$ cat src/rtl/xorshift_pkg.sv
// Shared constants and state type for the xorshift stream generator.
// Defaults here are the classic 32-bit xorshift triple and fallback seed.
package xorshift_pkg;

  localparam int SH_A_DEF = 13;
  localparam int SH_B_DEF = 17;
  localparam int SH_C_DEF = 5;

  localparam logic [63:0] SEED_DEF = 64'h2545_F491;

  typedef enum logic {
    IDLE = 1'b0,
    RUN  = 1'b1
  } state_e;

endpackage

$ cat src/rtl/xorshift_step.sv
// One combinational xorshift round: left, right, left shift-xor.
// Shifts are logical and truncate to WIDTH.
module xorshift_step #(
  parameter int WIDTH = 32,
  parameter int SH_A  = 13,
  parameter int SH_B  = 17,
  parameter int SH_C  = 5
) (
  input  logic [WIDTH-1:0] x,
  output logic [WIDTH-1:0] y
);

  logic [WIDTH-1:0] t1;
  logic [WIDTH-1:0] t2;

  always_comb begin
    t1 = x ^ (x << SH_A);
    t2 = t1 ^ (t1 >> SH_B);
    y  = t2 ^ (t2 << SH_C);
  end

endmodule

$ cat src/rtl/xorshift_stream_gen.sv
// Burst generator: accepts seed/count, streams count xorshift words
// over a valid/ready port, then pulses done.
module xorshift_stream_gen
  import xorshift_pkg::*;
#(
  parameter int               WIDTH        = 32,
  parameter int               SH_A         = SH_A_DEF,
  parameter int               SH_B         = SH_B_DEF,
  parameter int               SH_C         = SH_C_DEF,
  parameter int               CNT_W        = 8,
  parameter logic [WIDTH-1:0] SEED_DEFAULT = WIDTH'(SEED_DEF)
) (
  input  logic             clk,
  input  logic             rst,
  input  logic             in_valid,
  output logic             in_ready,
  input  logic [WIDTH-1:0] seed,
  input  logic [CNT_W-1:0] count,
  input  logic             abort,
  output logic             out_valid,
  input  logic             out_ready,
  output logic [WIDTH-1:0] rand_num,
  output logic             busy,
  output logic             done
);

  localparam logic [CNT_W:0] ONE  = (CNT_W+1)'(1);
  localparam logic [CNT_W:0] FULL = {1'b1, {CNT_W{1'b0}}};

  state_e           state;
  logic [CNT_W:0]   remaining;
  logic [WIDTH-1:0] seed_eff;
  logic [WIDTH-1:0] seed_next;
  logic [WIDTH-1:0] rand_next;
  logic [CNT_W:0]   cnt_load;
  logic             xfer;
  logic             fin;
  logic             stop;

  // A zero state would lock xorshift at zero forever.
  assign seed_eff = (seed == '0) ? SEED_DEFAULT : seed;
  assign cnt_load = (count == '0) ? FULL : {1'b0, count};

  assign xfer = (state == RUN) & out_ready;
  assign fin  = xfer & (remaining == ONE);
  assign stop = abort & ~fin;

  xorshift_step #(
    .WIDTH (WIDTH),
    .SH_A  (SH_A),
    .SH_B  (SH_B),
    .SH_C  (SH_C)
  ) u_seed_step (
    .x (seed_eff),
    .y (seed_next)
  );

  xorshift_step #(
    .WIDTH (WIDTH),
    .SH_A  (SH_A),
    .SH_B  (SH_B),
    .SH_C  (SH_C)
  ) u_run_step (
    .x (rand_num),
    .y (rand_next)
  );

  always_ff @(posedge clk) begin
    if (rst) begin
      state     <= IDLE;
      rand_num  <= '0;
      remaining <= '0;
      done      <= 1'b0;
    end else begin
      done <= 1'b0;
      unique case (state)
        IDLE: begin
          if (in_valid) begin
            state     <= RUN;
            rand_num  <= seed_next;
            remaining <= cnt_load;
          end
        end
        RUN: begin
          if (xfer) begin
            rand_num  <= rand_next;
            remaining <= remaining - ONE;
          end
          // Final transfer wins over a coincident abort.
          unique case (1'b1)
            fin: begin
              state <= IDLE;
              done  <= 1'b1;
            end
            stop: begin
              state <= IDLE;
            end
            default: begin
            end
          endcase
        end
        default: state <= IDLE;
      endcase
    end
  end

  assign in_ready  = (state == IDLE);
  assign busy      = (state == RUN);
  assign out_valid = (state == RUN);

endmodule

$ cat config.mk
export PLATFORM = ihp-sg13g2
export DESIGN_NAME = xorshift_stream_gen
export DESIGN_NICKNAME = d
export VERILOG_FILES = /design/src/rtl/xorshift_pkg.sv /design/src/rtl/xorshift_step.sv /design/src/rtl/xorshift_stream_gen.sv
export SDC_FILE = /design/constraint.sdc
export NUM_CORES = 1
export LEC_CHECK = 0
export BUFFER_PORTS_ARGS = -buffer_cell sg13g2_buf_2
export CORE_UTILIZATION = 50
export DETAILED_ROUTE_END_ITERATION = 6
export HOLD_SLACK_MARGIN = 0.1
export PLACE_DENSITY = 0.76
export SETUP_SLACK_MARGIN = 0.02
export SYNTH_ARGS = -nofsm -noshare
export SYNTH_HDL_FRONTEND = slang
export SYNTH_SLANG_ARGS = --single-unit
$ cat constraint.sdc
create_clock -name clk -period 2 [get_ports clk]
set_input_delay 0.6 -clock clk [delete_from_list [all_inputs] [get_ports clk]]
set_output_delay 0.6 -clock clk [all_outputs]
set_load 0.02 [all_outputs]
==> summary.txt, run 1 <==
worst-path cell chain = buf_2, nor4_1, nand4_1, buf_1, o21ai_1, xnor2_1, o21ai_1, nor3_2
gr usage total = 9.41%
clk buf depth = 2
skew final = 0.00790 ns
chip height = 153 µm
Via density = 6.08
Worst-Skew Late Latency = 0.23 ns
Crit path max-delay family = simple AND/OR/NAND/NOR gates
Max IR drop VDD = 5050 µV
drt pass-1 iters = 4
RSZ-0062 raised after global routing = false
Placed Cells = 593
DP Worst Slack = 0.106 ns
Fill cells = 734
Critical Path Sink Type = register
first-pass GRT wire length = 25200 µm
CP dominant cell by count = o21ai_1
count of pins over their slew limit = 0
most frequent cells in the layout = 108 x xnor2_1, 83 x buf_2, 50 x o21ai_1
worst-path maximum fanout = 8
Clock Pin Slew Worst Setup and Hold Paths = 0.05 ns
final worst path period share = 83.2%
initial antenna violation count = 0
drt drc = 0
CTS tree = done
Setup Fix Bufs, Post-CTS = 0
slowest cell delay on critical path = 0.24 ns
Non-Filler Instances = 607
DIE WIDTH = 153 µm
largest net degree at the start of global routing = 9
GRT overflow = 0
status = complete, no violations
vias in the first global route = 3838
WL/cell = 26.3 µm
Final setup viols = 0
core area = 13300 µm²
worst hold slack = 0.333 ns
CP startpoint kind = input port
Hold Path Class = reg2reg
post-synthesis cell area = 6910 µm²
Mean Syn Cell Area = 14.5 µm²
Arr. time, crit path = 1.77 ns
max-fanout violation count = 0
total wire length = 16000 µm
Max stage delay cell, worst path = o21ai_1
die area = 23300 µm²
multi-input logic area = 4330 µm²
most common cell after layout, fill and taps aside = xnor2_1
Final Critical Period = 1.66 ns
port bufs = 80
Worst Path Buf+Inv = 2
Syn-to-layout area delta = 15.5%
f_max = 601 MHz
CTS H-tree lvls = 3
Register Area = 2110 µm²
Setup WS post-layout = 0.336 ns
hold buffer count at CTS = 0
Slew @ Worst Pin = 0.332 ns
setup tns final = 0 ns
P_leak = 368 nW
post-synthesis cell type count = 31
routed vias = 3693
share of cells above drive strength 1 = 16.3%
Initial Util = 52.0%
tapcell count = 0
Placed Area = 7820 µm²
Overall Power = 2.82 mW
Synth Warn # = 1
Power Dens Cells = 354 nW/µm²
cells after synthesis = 475
post-detailed-placement half-perimeter wirelength = 13100 µm
Setup CP Type = in2reg
sequential area share after synthesis = 30.5%
number of diodes = 0
1st-iter DRT viols = 220
# rows = 30
FF+latch count, synth = 43
Nets = 649
CTS root buf = buf_4
worst path required time = 2.11 ns
Clock Sinks = 43
Post-Route Utilization = 60.1%
post_cts resized = 0
GP Congestion = 0.547
number of nets still failing antenna checks after routing = 0
top-level I/O count = 81
final hold violations = 0
MaxCap Viol Count = 0
Inserted Clock Buffers = 9
worst relative slew slack = 86.8%
final instance area = 7980 µm²
cell families (layout without fill, tap and decap cells):
logic type / Yosys count / count (layout) / synth area share [%]
xor gates and xnor gates: 136 / 136 / 28.6
and+or+nand+nor: 121 / 121 / 16.2
muxes: 4 / 4 / 1.05
AOI/OAI and AO/OA: 116 / 116 / 16.9
other: 1 / 43 / 0.105
DFF: 43 / 43 / 30.5
buffers and inverters: 54 / 144 / 6.65
where the power goes:
part / switching, mW / internal, mW / total, mW
clock: 0.206 / 0.173 / 0.380
sequential: 0.100 / 1.30 / 1.40
combinational: 0.587 / 0.459 / 1.05
cell usage after synthesis (all sizes together):
| cell | count | area share, % |
|---|---|---|
| a21oi | 40 | 5.3 |
| nand3 | 11 | 1.4 |
| buf | 38 | 5.4 |
| inv | 16 | 1.3 |
| tiehi | 1 | 0.11 |
| nand3b | 1 | 0.18 |
| mux2 | 4 | 1.1 |
| a221oi | 17 | 3.6 |
| xnor2 | 108 | 23 |
| dfrbpq | 43 | 30 |
| nand4 | 3 | 0.47 |
| nand2 | 18 | 1.9 |
| nor4 | 14 | 3.0 |
| xor2 | 28 | 5.9 |
| or3 | 4 | 0.74 |
| nor3 | 13 | 1.8 |
| or2 | 3 | 0.39 |
| o21ai | 50 | 6.6 |
| or4 | 1 | 0.21 |
| nand2b | 8 | 1.1 |
| nor2b | 5 | 0.66 |
| a21o | 5 | 0.92 |
| nor2 | 37 | 3.9 |
| and2 | 3 | 0.39 |
| a22oi | 4 | 0.63 |
layer usage:
layer,vias to the layer above,track usage (%),wire length [µm]
Metal1,1862,-,-
Metal2,1684,23.7,7890
Metal3,147,14.9,7250
Metal4,0,0.118,818
Metal5,-,0,0
worst register-to-register path: stages, from the launching register on:
cell,delay [ns]
dfrbpq_1,0.25
buf_1,0.14
nand2b_1,0.26
and2_1,0.20
buf_1,0.19
a21oi_1,0.11
nand2b_1,0.07
a221oi_1,0.12
state kept, by name (all words and copies together), names as in the netlist:
| register | flops |
|---|---|
| remaining | 9 |
| busy | 1 |
| done | 1 |
| rand_num | 32 |
final cells by class:
class / instances / share of cell area (%)
Multi-Input combinational cell: 377 / 54.3
Sequential cell: 43 / 26.4
Timing Repair Buffer: 114 / 12.3
Clock buffer: 9 / 1.64
Inverter: 16 / 1.09
Clock inverter: 5 / 0.341
Tie cell: 43 / 3.91
final timing paths:
path,start,endpoint,slack [ns],cells after the start
hold reg to reg,remaining[8],remaining[8],0.33,2
hold / removal,remaining[8],remaining[8],0.33,2
setup / recovery,seed[3],rand_num[18],0.34,8
setup reg to reg,busy,rand_num[30],0.53,7
Power figures use the tool's default switching activity.
==> run 2, diff against run 1 <==
Settings changed: PLACE_DENSITY 0.76 to 0.79.
Clock period 2 ns to 1.4 ns, I/O delays scaled along.
==> summary.txt, run 2 (same netlist as run 1, synthesis figures left out) <==
core area = 13300 µm² (unchanged)
initial antenna violation count = 0 (unchanged)
Final Critical Period = 1.35 ns
CTS root buf = buf_4 (unchanged)
worst-path maximum fanout = 8 (unchanged)
DIE WIDTH = 153 µm (unchanged)
hold buffer count at CTS = 0 (unchanged)
f_max = 738 MHz
setup slack, reg-to-reg = 0.14 ns (was 0.53 ns)
# rows = 30 (unchanged)
Non-Filler Instances = 678 (was 607)
largest net degree at the start of global routing = 9 (unchanged)
MaxCap Viol Count = 0 (unchanged)
Max IR drop VDD = 6240 µV (was 5050 µV)
gr usage total = 9.65% (was 9.41%)
R2R depth = 6 (was 7)
Overall Power = 4.09 mW (was 2.82 mW)
worst path required time = 1.50 ns (was 2.11 ns)
CP startpoint kind = input port (unchanged)
Arr. time, crit path = 1.45 ns (was 1.77 ns)
port bufs = 80 (unchanged)
Metal3 wire len = 7340 µm (was 7250 µm)
Metal2 Routed Length = 8110 µm (was 7890 µm)
crit path capture = rand_num[10] (was rand_num[18])
final worst path period share = 96.8%
skew final = 0.00565 ns (was 0.00790 ns)
CTS tree = done (unchanged)
Initial Util = 52.0% (unchanged)
post-detailed-placement half-perimeter wirelength = 13800 µm (was 13100 µm)
vias in the first global route = 3996 (was 3838)
die area = 23300 µm² (unchanged)
final hold violations = 0 (unchanged)
Hold Path Class = reg2reg (unchanged)
Clock Pin Slew Worst Setup and Hold Paths = 0.04 ns (was 0.05 ns)
Via density = 5.82 (was 6.08)
most frequent cells in the layout = 108 x xnor2_1, 91 x buf_1, 88 x buf_2 (was 108 x xnor2_1, 83 x buf_2, 50 x o21ai_1)
Worst-Skew Late Latency = 0.23 ns (about the same)
Fill cells = 683 (was 734)
Clock Sinks = 43 (unchanged)
share of cells above drive strength 1 = 16.5% (was 16.3%)
number of diodes = 0 (unchanged)
Power Dens Cells = 475 nW/µm² (was 354 nW/µm²)
first-pass GRT wire length = 26000 µm (was 25200 µm)
drt drc = 0 (unchanged)
routed wl Metal4 = 1040 µm (was 818 µm)
most common cell after layout, fill and taps aside = xnor2_1 (unchanged)
number of nets still failing antenna checks after routing = 0 (unchanged)
drt pass-1 iters = 4 (unchanged)
Largest Register = rand_num (unchanged)
Setup CP Type = in2reg (unchanged)
largest registers = rand_num (32), remaining (9) (unchanged)
Critical Path Sink Type = register (unchanged)
GRT overflow = 0 (unchanged)
Nets = 720 (was 649)
WL/cell = 24.3 µm (was 26.3 µm)
Setup crit start = seed[1] (was seed[3])
Final setup viols = 0 (unchanged)
RR Startpoint = rand_num[13] (was busy)
chip height = 153 µm (unchanged)
Placed Cells = 662 (was 593)
P_leak = 341 nW (was 368 nW)
RSZ-0062 raised after global routing = true (was false)
Slew @ Worst Pin = 0.231 ns (was 0.332 ns)
GP Congestion = 0.574 (was 0.547)
CTS H-tree lvls = 3 (unchanged)
routed vias = 3945 (was 3693)
capturing point of the worst reg2reg path = rand_num[9] (was rand_num[30])
tapcell count = 0 (unchanged)
Largest register FFs = 32 (unchanged)
status = complete, no violations (unchanged)
Inserted Clock Buffers = 9 (unchanged)
Worst Min Path Start = remaining[8] (unchanged)
worst relative slew slack = 90.8% (was 86.8%)
Syn-to-layout area delta = 24.7% (was 15.5%)
1st-iter DRT viols = 302 (was 220)
total wire length = 16500 µm (was 16000 µm)
clk buf depth = 2 (unchanged)
count of pins over their slew limit = 0 (unchanged)
max-fanout violation count = 0 (unchanged)
top-level I/O count = 81 (unchanged)
==> run 2: power by group <==
part           switching (mW)  total [mW]  internal, mW
clock                   0.276       0.523         0.247
combinational           0.870        1.59         0.716
sequential              0.128        1.98          1.85
==> run 2: timing repair <==
item | CTS | global route
resized for setup | 0 | 6
hold endpoints to repair | 0 | 0
endpoints found under the setup margin | 0 | 11
setup buffers | 0 | 2
==> run 2: worst max-delay path: stages <==
cell	delay, ns
buf_2	0.07
nor4_2	0.17
nand4_1	0.15
buf_4	0.13
o21ai_1	0.18
xnor2_1	0.13
mux2_1	0.13
o21ai_1	0.08
==> run 2: worst min path at each step <==
stage	cells past startpoint	slack [ns]	to
after floorplan	2	0.28	remaining[8]
after global placement	2	0.29	remaining[8]
after detailed placement	2	0.30	remaining[8]
after CTS	2	0.31	remaining[8]
after global routing	2	0.34	remaining[8]
final	2	0.31	remaining[8]
==> run 2: per-stage QoR <==
step | setup WS [ns] | TNS, ns | cell area, µm² | hold slack [ns] | util, %
after floorplan | 0.0225 | 0 | 7210 | 0.279 | -
after global placement | -0.186 | -2.22 | 8360 | 0.294 | 62.9
after detailed placement | -0.221 | -2.57 | 8360 | 0.298 | 62.9
after CTS | 0.0203 | 0 | 8510 | 0.310 | 64.1
after global routing | 0.0174 | 0 | 8610 | 0.339 | 64.9
final | 0.0452 | 0 | 8610 | 0.307 | 64.9
==> run 2: cell type report <==
type,instances,area (µm²),share of cell area [%]
Tie cell,43,312,3.62
Timing Repair Buffer,185,1590,18.5
Multi-Input combinational cell,377,4360,50.6
Clock inverter,5,27.2,0.316
Clock buffer,9,131,1.52
Inverter,16,87.1,1.01
Sequential cell,43,2110,24.5
==> run 2: metal layers <==
layer	share of wire, %	vias up	track usage [%]
Metal5	0	-	0
Metal2	49	1774	24.9
Metal4	6.3	0	0.216
Metal1	-	2020	-
Metal3	45	151	14.8
==> run 3, diff against run 2 <==
Settings changed: ABC_AREA set to 1.
==> summary.txt, run 3 <==
number of nets still failing antenna checks after routing = 0 (unchanged)
GP Congestion = 0.555 (was 0.574)
MaxCap Viol Count = 0 (unchanged)
sequential area share after synthesis = 30.6% (was 30.5%)
Logic pwr share = 38.2% (was 38.8%)
GRT overflow = 0 (unchanged)
worst relative slew slack = 90.2% (was 90.8%)
Clock Pin Slew Worst Setup and Hold Paths = 0.05 ns (was 0.04 ns)
post-synthesis cell area = 6870 µm² (was 6910 µm²)
CP dominant cell by count = nor2_2 (was o21ai_1)
Mean Syn Cell Area = 12.9 µm² (was 14.5 µm²)
Worst-Skew Late Latency = 0.23 ns (about the same)
final hold violations = 0 (unchanged)
Fill cells = 648 (was 683)
largest registers = rand_num (32), remaining (9) (unchanged)
CTS H-tree lvls = 3 (unchanged)
share of cells above drive strength 1 = 25.6% (was 16.5%)
routed vias = 4362 (was 3945)
drt pass-1 iters = 5 (was 4)
Critical Path Sink Type = register (unchanged)
1st-iter DRT viols = 352 (was 302)
max-fanout violation count = 0 (unchanged)
cells after synthesis = 532 (was 475)
f_max = 661 MHz (was 738 MHz)
tapcell count = 0 (unchanged)
Max IR drop VDD = 10600 µV (was 6240 µV)
failing checks = setup timing
top cell type's share of synthesized area = 30.6% (was 30.5%)
Initial Util = 52.0% (about the same)
Worst Path Buf+Inv = 2 (unchanged)
# rows = 30 (unchanged)
top-level I/O count = 81 (unchanged)
skew final = 0.00449 ns (was 0.00565 ns)
most common cell in the synthesized netlist = nand2_1 (was xnor2_1)
Via density = 5.66 (was 5.82)
CTS root buf = buf_4 (unchanged)
DIE WIDTH = 152 µm (was 153 µm)
Syn-to-layout area delta = 35.5% (was 24.7%)
Power Dens Cells = 430 nW/µm² (was 475 nW/µm²)
Crit path max-delay family = simple AND/OR/NAND/NOR gates (unchanged)
Final Critical Period = 1.51 ns (was 1.35 ns)
gr usage total = 9.63% (was 9.65%)
worst-path maximum fanout = 5 (was 8)
Slew @ Worst Pin = 0.246 ns (was 0.231 ns)
post-synthesis cell type count = 26 (was 31)
Area contributors post-synth = dfrbpq_1 31%, xnor2_1 12%, a21oi_1 10% (was dfrbpq_1 30%, xnor2_1 23%, o21ai_1 6.6%)
chip height = 152 µm (was 153 µm)
sw frac = 31.3% (was 31.2%)
count of pins over their slew limit = 0 (unchanged)
Largest Register = rand_num (unchanged)
die area = 23200 µm² (was 23300 µm²)
setup slack, reg-to-reg = 0.10 ns (was 0.14 ns)
Hold Path Class = reg2reg (unchanged)
vias in the first global route = 4172 (was 3996)
hold buffer count at CTS = 0 (unchanged)
Clock Sinks = 43 (unchanged)
Synth top cells by count = 84 x nand2_1, 76 x a21oi_1, 57 x xnor2_1 (was 108 x xnor2_1, 50 x o21ai_1, 43 x dfrbpq_1)
core area = 13200 µm² (was 13300 µm²)
Synth Warn # = 1 (unchanged)
largest net degree at the start of global routing = 9 (unchanged)
Nets = 812 (was 720)
port bufs = 80 (unchanged)
Non-Filler Instances = 770 (was 678)
top_reg_cell synth = dfrbpq_1 (unchanged)
CP startpoint kind = input port (unchanged)
Max stage delay cell, worst path = xnor2_1 (was o21ai_1)
Final setup viols = 26 (was 0)
Inserted Clock Buffers = 9 (unchanged)
drt drc = 0 (unchanged)
status = finished with violations (was complete, no violations)
Psw = 1.25 mW (was 1.27 mW)
CTS tree = done (unchanged)
most common cell after layout, fill and taps aside = buf_1 (was xnor2_1)
worst path required time = 1.51 ns (was 1.50 ns)
total wire length = 17300 µm (was 16500 µm)
DP Worst Slack = -0.322 ns (was -0.221 ns)
number of diodes = 0 (unchanged)
share of total power in the clock network = 13.5% (was 12.8%)
Arr. time, crit path = 1.63 ns (was 1.45 ns)
WL/cell = 22.5 µm (was 24.3 µm)
worst-path cell chain = buf_16, nor2_2, nand2_2, nor2_2, nand2_2, nor2_2, buf_8, nor2_2, xnor2_1, xnor2_1, xor2_1, nand2_2, a21oi_2 (was buf_2, nor4_2, nand4_1, buf_4, o21ai_1, xnor2_1, mux2_1, o21ai_1)
initial antenna violation count = 0 (unchanged)
cell taking the most area after synthesis = dfrbpq_1 (unchanged)
Largest register FFs = 32 (unchanged)
Post-Route Utilization = 70.4% (was 64.9%)
Setup WS post-layout = -0.114 ns (was 0.0452 ns)
clk buf depth = 2 (unchanged)
P_leak = 310 nW (was 341 nW)
RSZ-0062 raised after global routing = true (unchanged)
slowest cell delay on critical path = 0.19 ns (was 0.18 ns)
FF+latch count, synth = 43 (unchanged)
Placed Cells = 747 (was 662)
part of the power in registers = 48.3% (was 48.4%)
post-detailed-placement half-perimeter wirelength = 14100 µm (was 13800 µm)
most frequent cells in the layout = 103 x buf_1, 77 x buf_2, 67 x a21oi_1 (was 108 x xnor2_1, 91 x buf_1, 88 x buf_2)
Pint = 2.75 mW (was 2.82 mW)
final worst path period share = 108% (was 96.8%)
first-pass GRT wire length = 26100 µm (was 26000 µm)
Setup CP Type = in2reg (unchanged)
[run 3: cell types whose count changed after synthesis, sizes merged, moves of 6 or more]
cell and delta:
nor2 +22, nand2 +75, a221oi -16, and2 +6, buf -16, a21oi +38
xnor2 -51, nand3 +9, inv +20, nor4 -11
[run 3: stage by stage]
| step | TNS [ns] | total power, mW | hold WS, ns | area (µm²) |
|---|---|---|---|---|
| 6_report | -1.36 | 4.00 | 0.337 | 9320 |
| 5_1_grt | -3.70 | 4.21 | 0.331 | 9320 |
| 4_1_cts | -0.326 | 3.90 | 0.331 | 8880 |
| 3_5_place_dp | -7.61 | 3.34 | 0.320 | 8520 |
| 3_3_place_gp | -6.34 | 3.30 | 0.311 | 8520 |
| 2_1_floorplan | -0.769 | 2.87 | 0.293 | 7200 |
[run 3: cell families after synthesis]
group	Yosys count	share of synthesized area (%)
AND/OR/NAND/NOR	204	25.0
flip-flops	43	30.6
buffers and inverters	58	6.91
AO/OA/AOI/OAI	136	18.3
XOR/XNOR	90	19.0
other	1	0.106
[run 3: tightest hold or removal path, cell delays in order (launching register included)]
cell	delay [ns]
dfrbpq_1	0.20
a21oi_1	0.07
nor2_1	0.03
[run 3: repair_timing]
| item | CTS | global route |
|---|---|---|
| hold endpoints to repair | 0 | 0 |
| setup buffers | 6 | 6 |
| gates resized for setup | 18 | 62 |
| pin swaps | 39 | 46 |
| setup endpoints to repair | 22 | 32 |
[run 3: routing by layer]
metal | vias to the layer above | share of wire, % | wire length, µm | track usage (%)
Metal1 | 2209 | - | - | -
Metal2 | 1973 | 54 | 9340 | 25.8
Metal3 | 180 | 40 | 6940 | 13.9
Metal4 | 0 | 6.1 | 1050 | 0.372
Metal5 | - | 0 | 0 | 0
[run 3: area by class of cell]
type	count	area, µm²	share of cell area [%]
Clock buffer	9	131	1.40
Tie cell	43	312	3.35
Sequential cell	43	2110	22.6
Inverter	36	201	2.16
Clock inverter	5	27.2	0.292
Multi-Input combinational cell	430	4470	48.0
Timing Repair Buffer	204	2070	22.2
[run 3: path summary, 6_finish.rpt]
path	cells past startpoint	from	to
worst max-delay path	13	seed[27]	rand_num[5]
worst max register to register	13	remaining[1]	remaining[8]
worst min-delay path	2	rand_num[26]	rand_num[26]
worst min register to register	2	rand_num[26]	rand_num[26]
[run 3: power groups by stage]
stage / Sequential [mW] / Clock [mW] / Combinational (mW)
6_report: 1.93 / 0.540 / 1.53
5_1_grt: 1.94 / 0.607 / 1.66
4_1_cts: 1.93 / 0.551 / 1.42
3_5_place_dp: 1.95 / 0 / 1.39
3_3_place_gp: 1.95 / 0 / 1.35
2_1_floorplan: 1.99 / 0 / 0.883
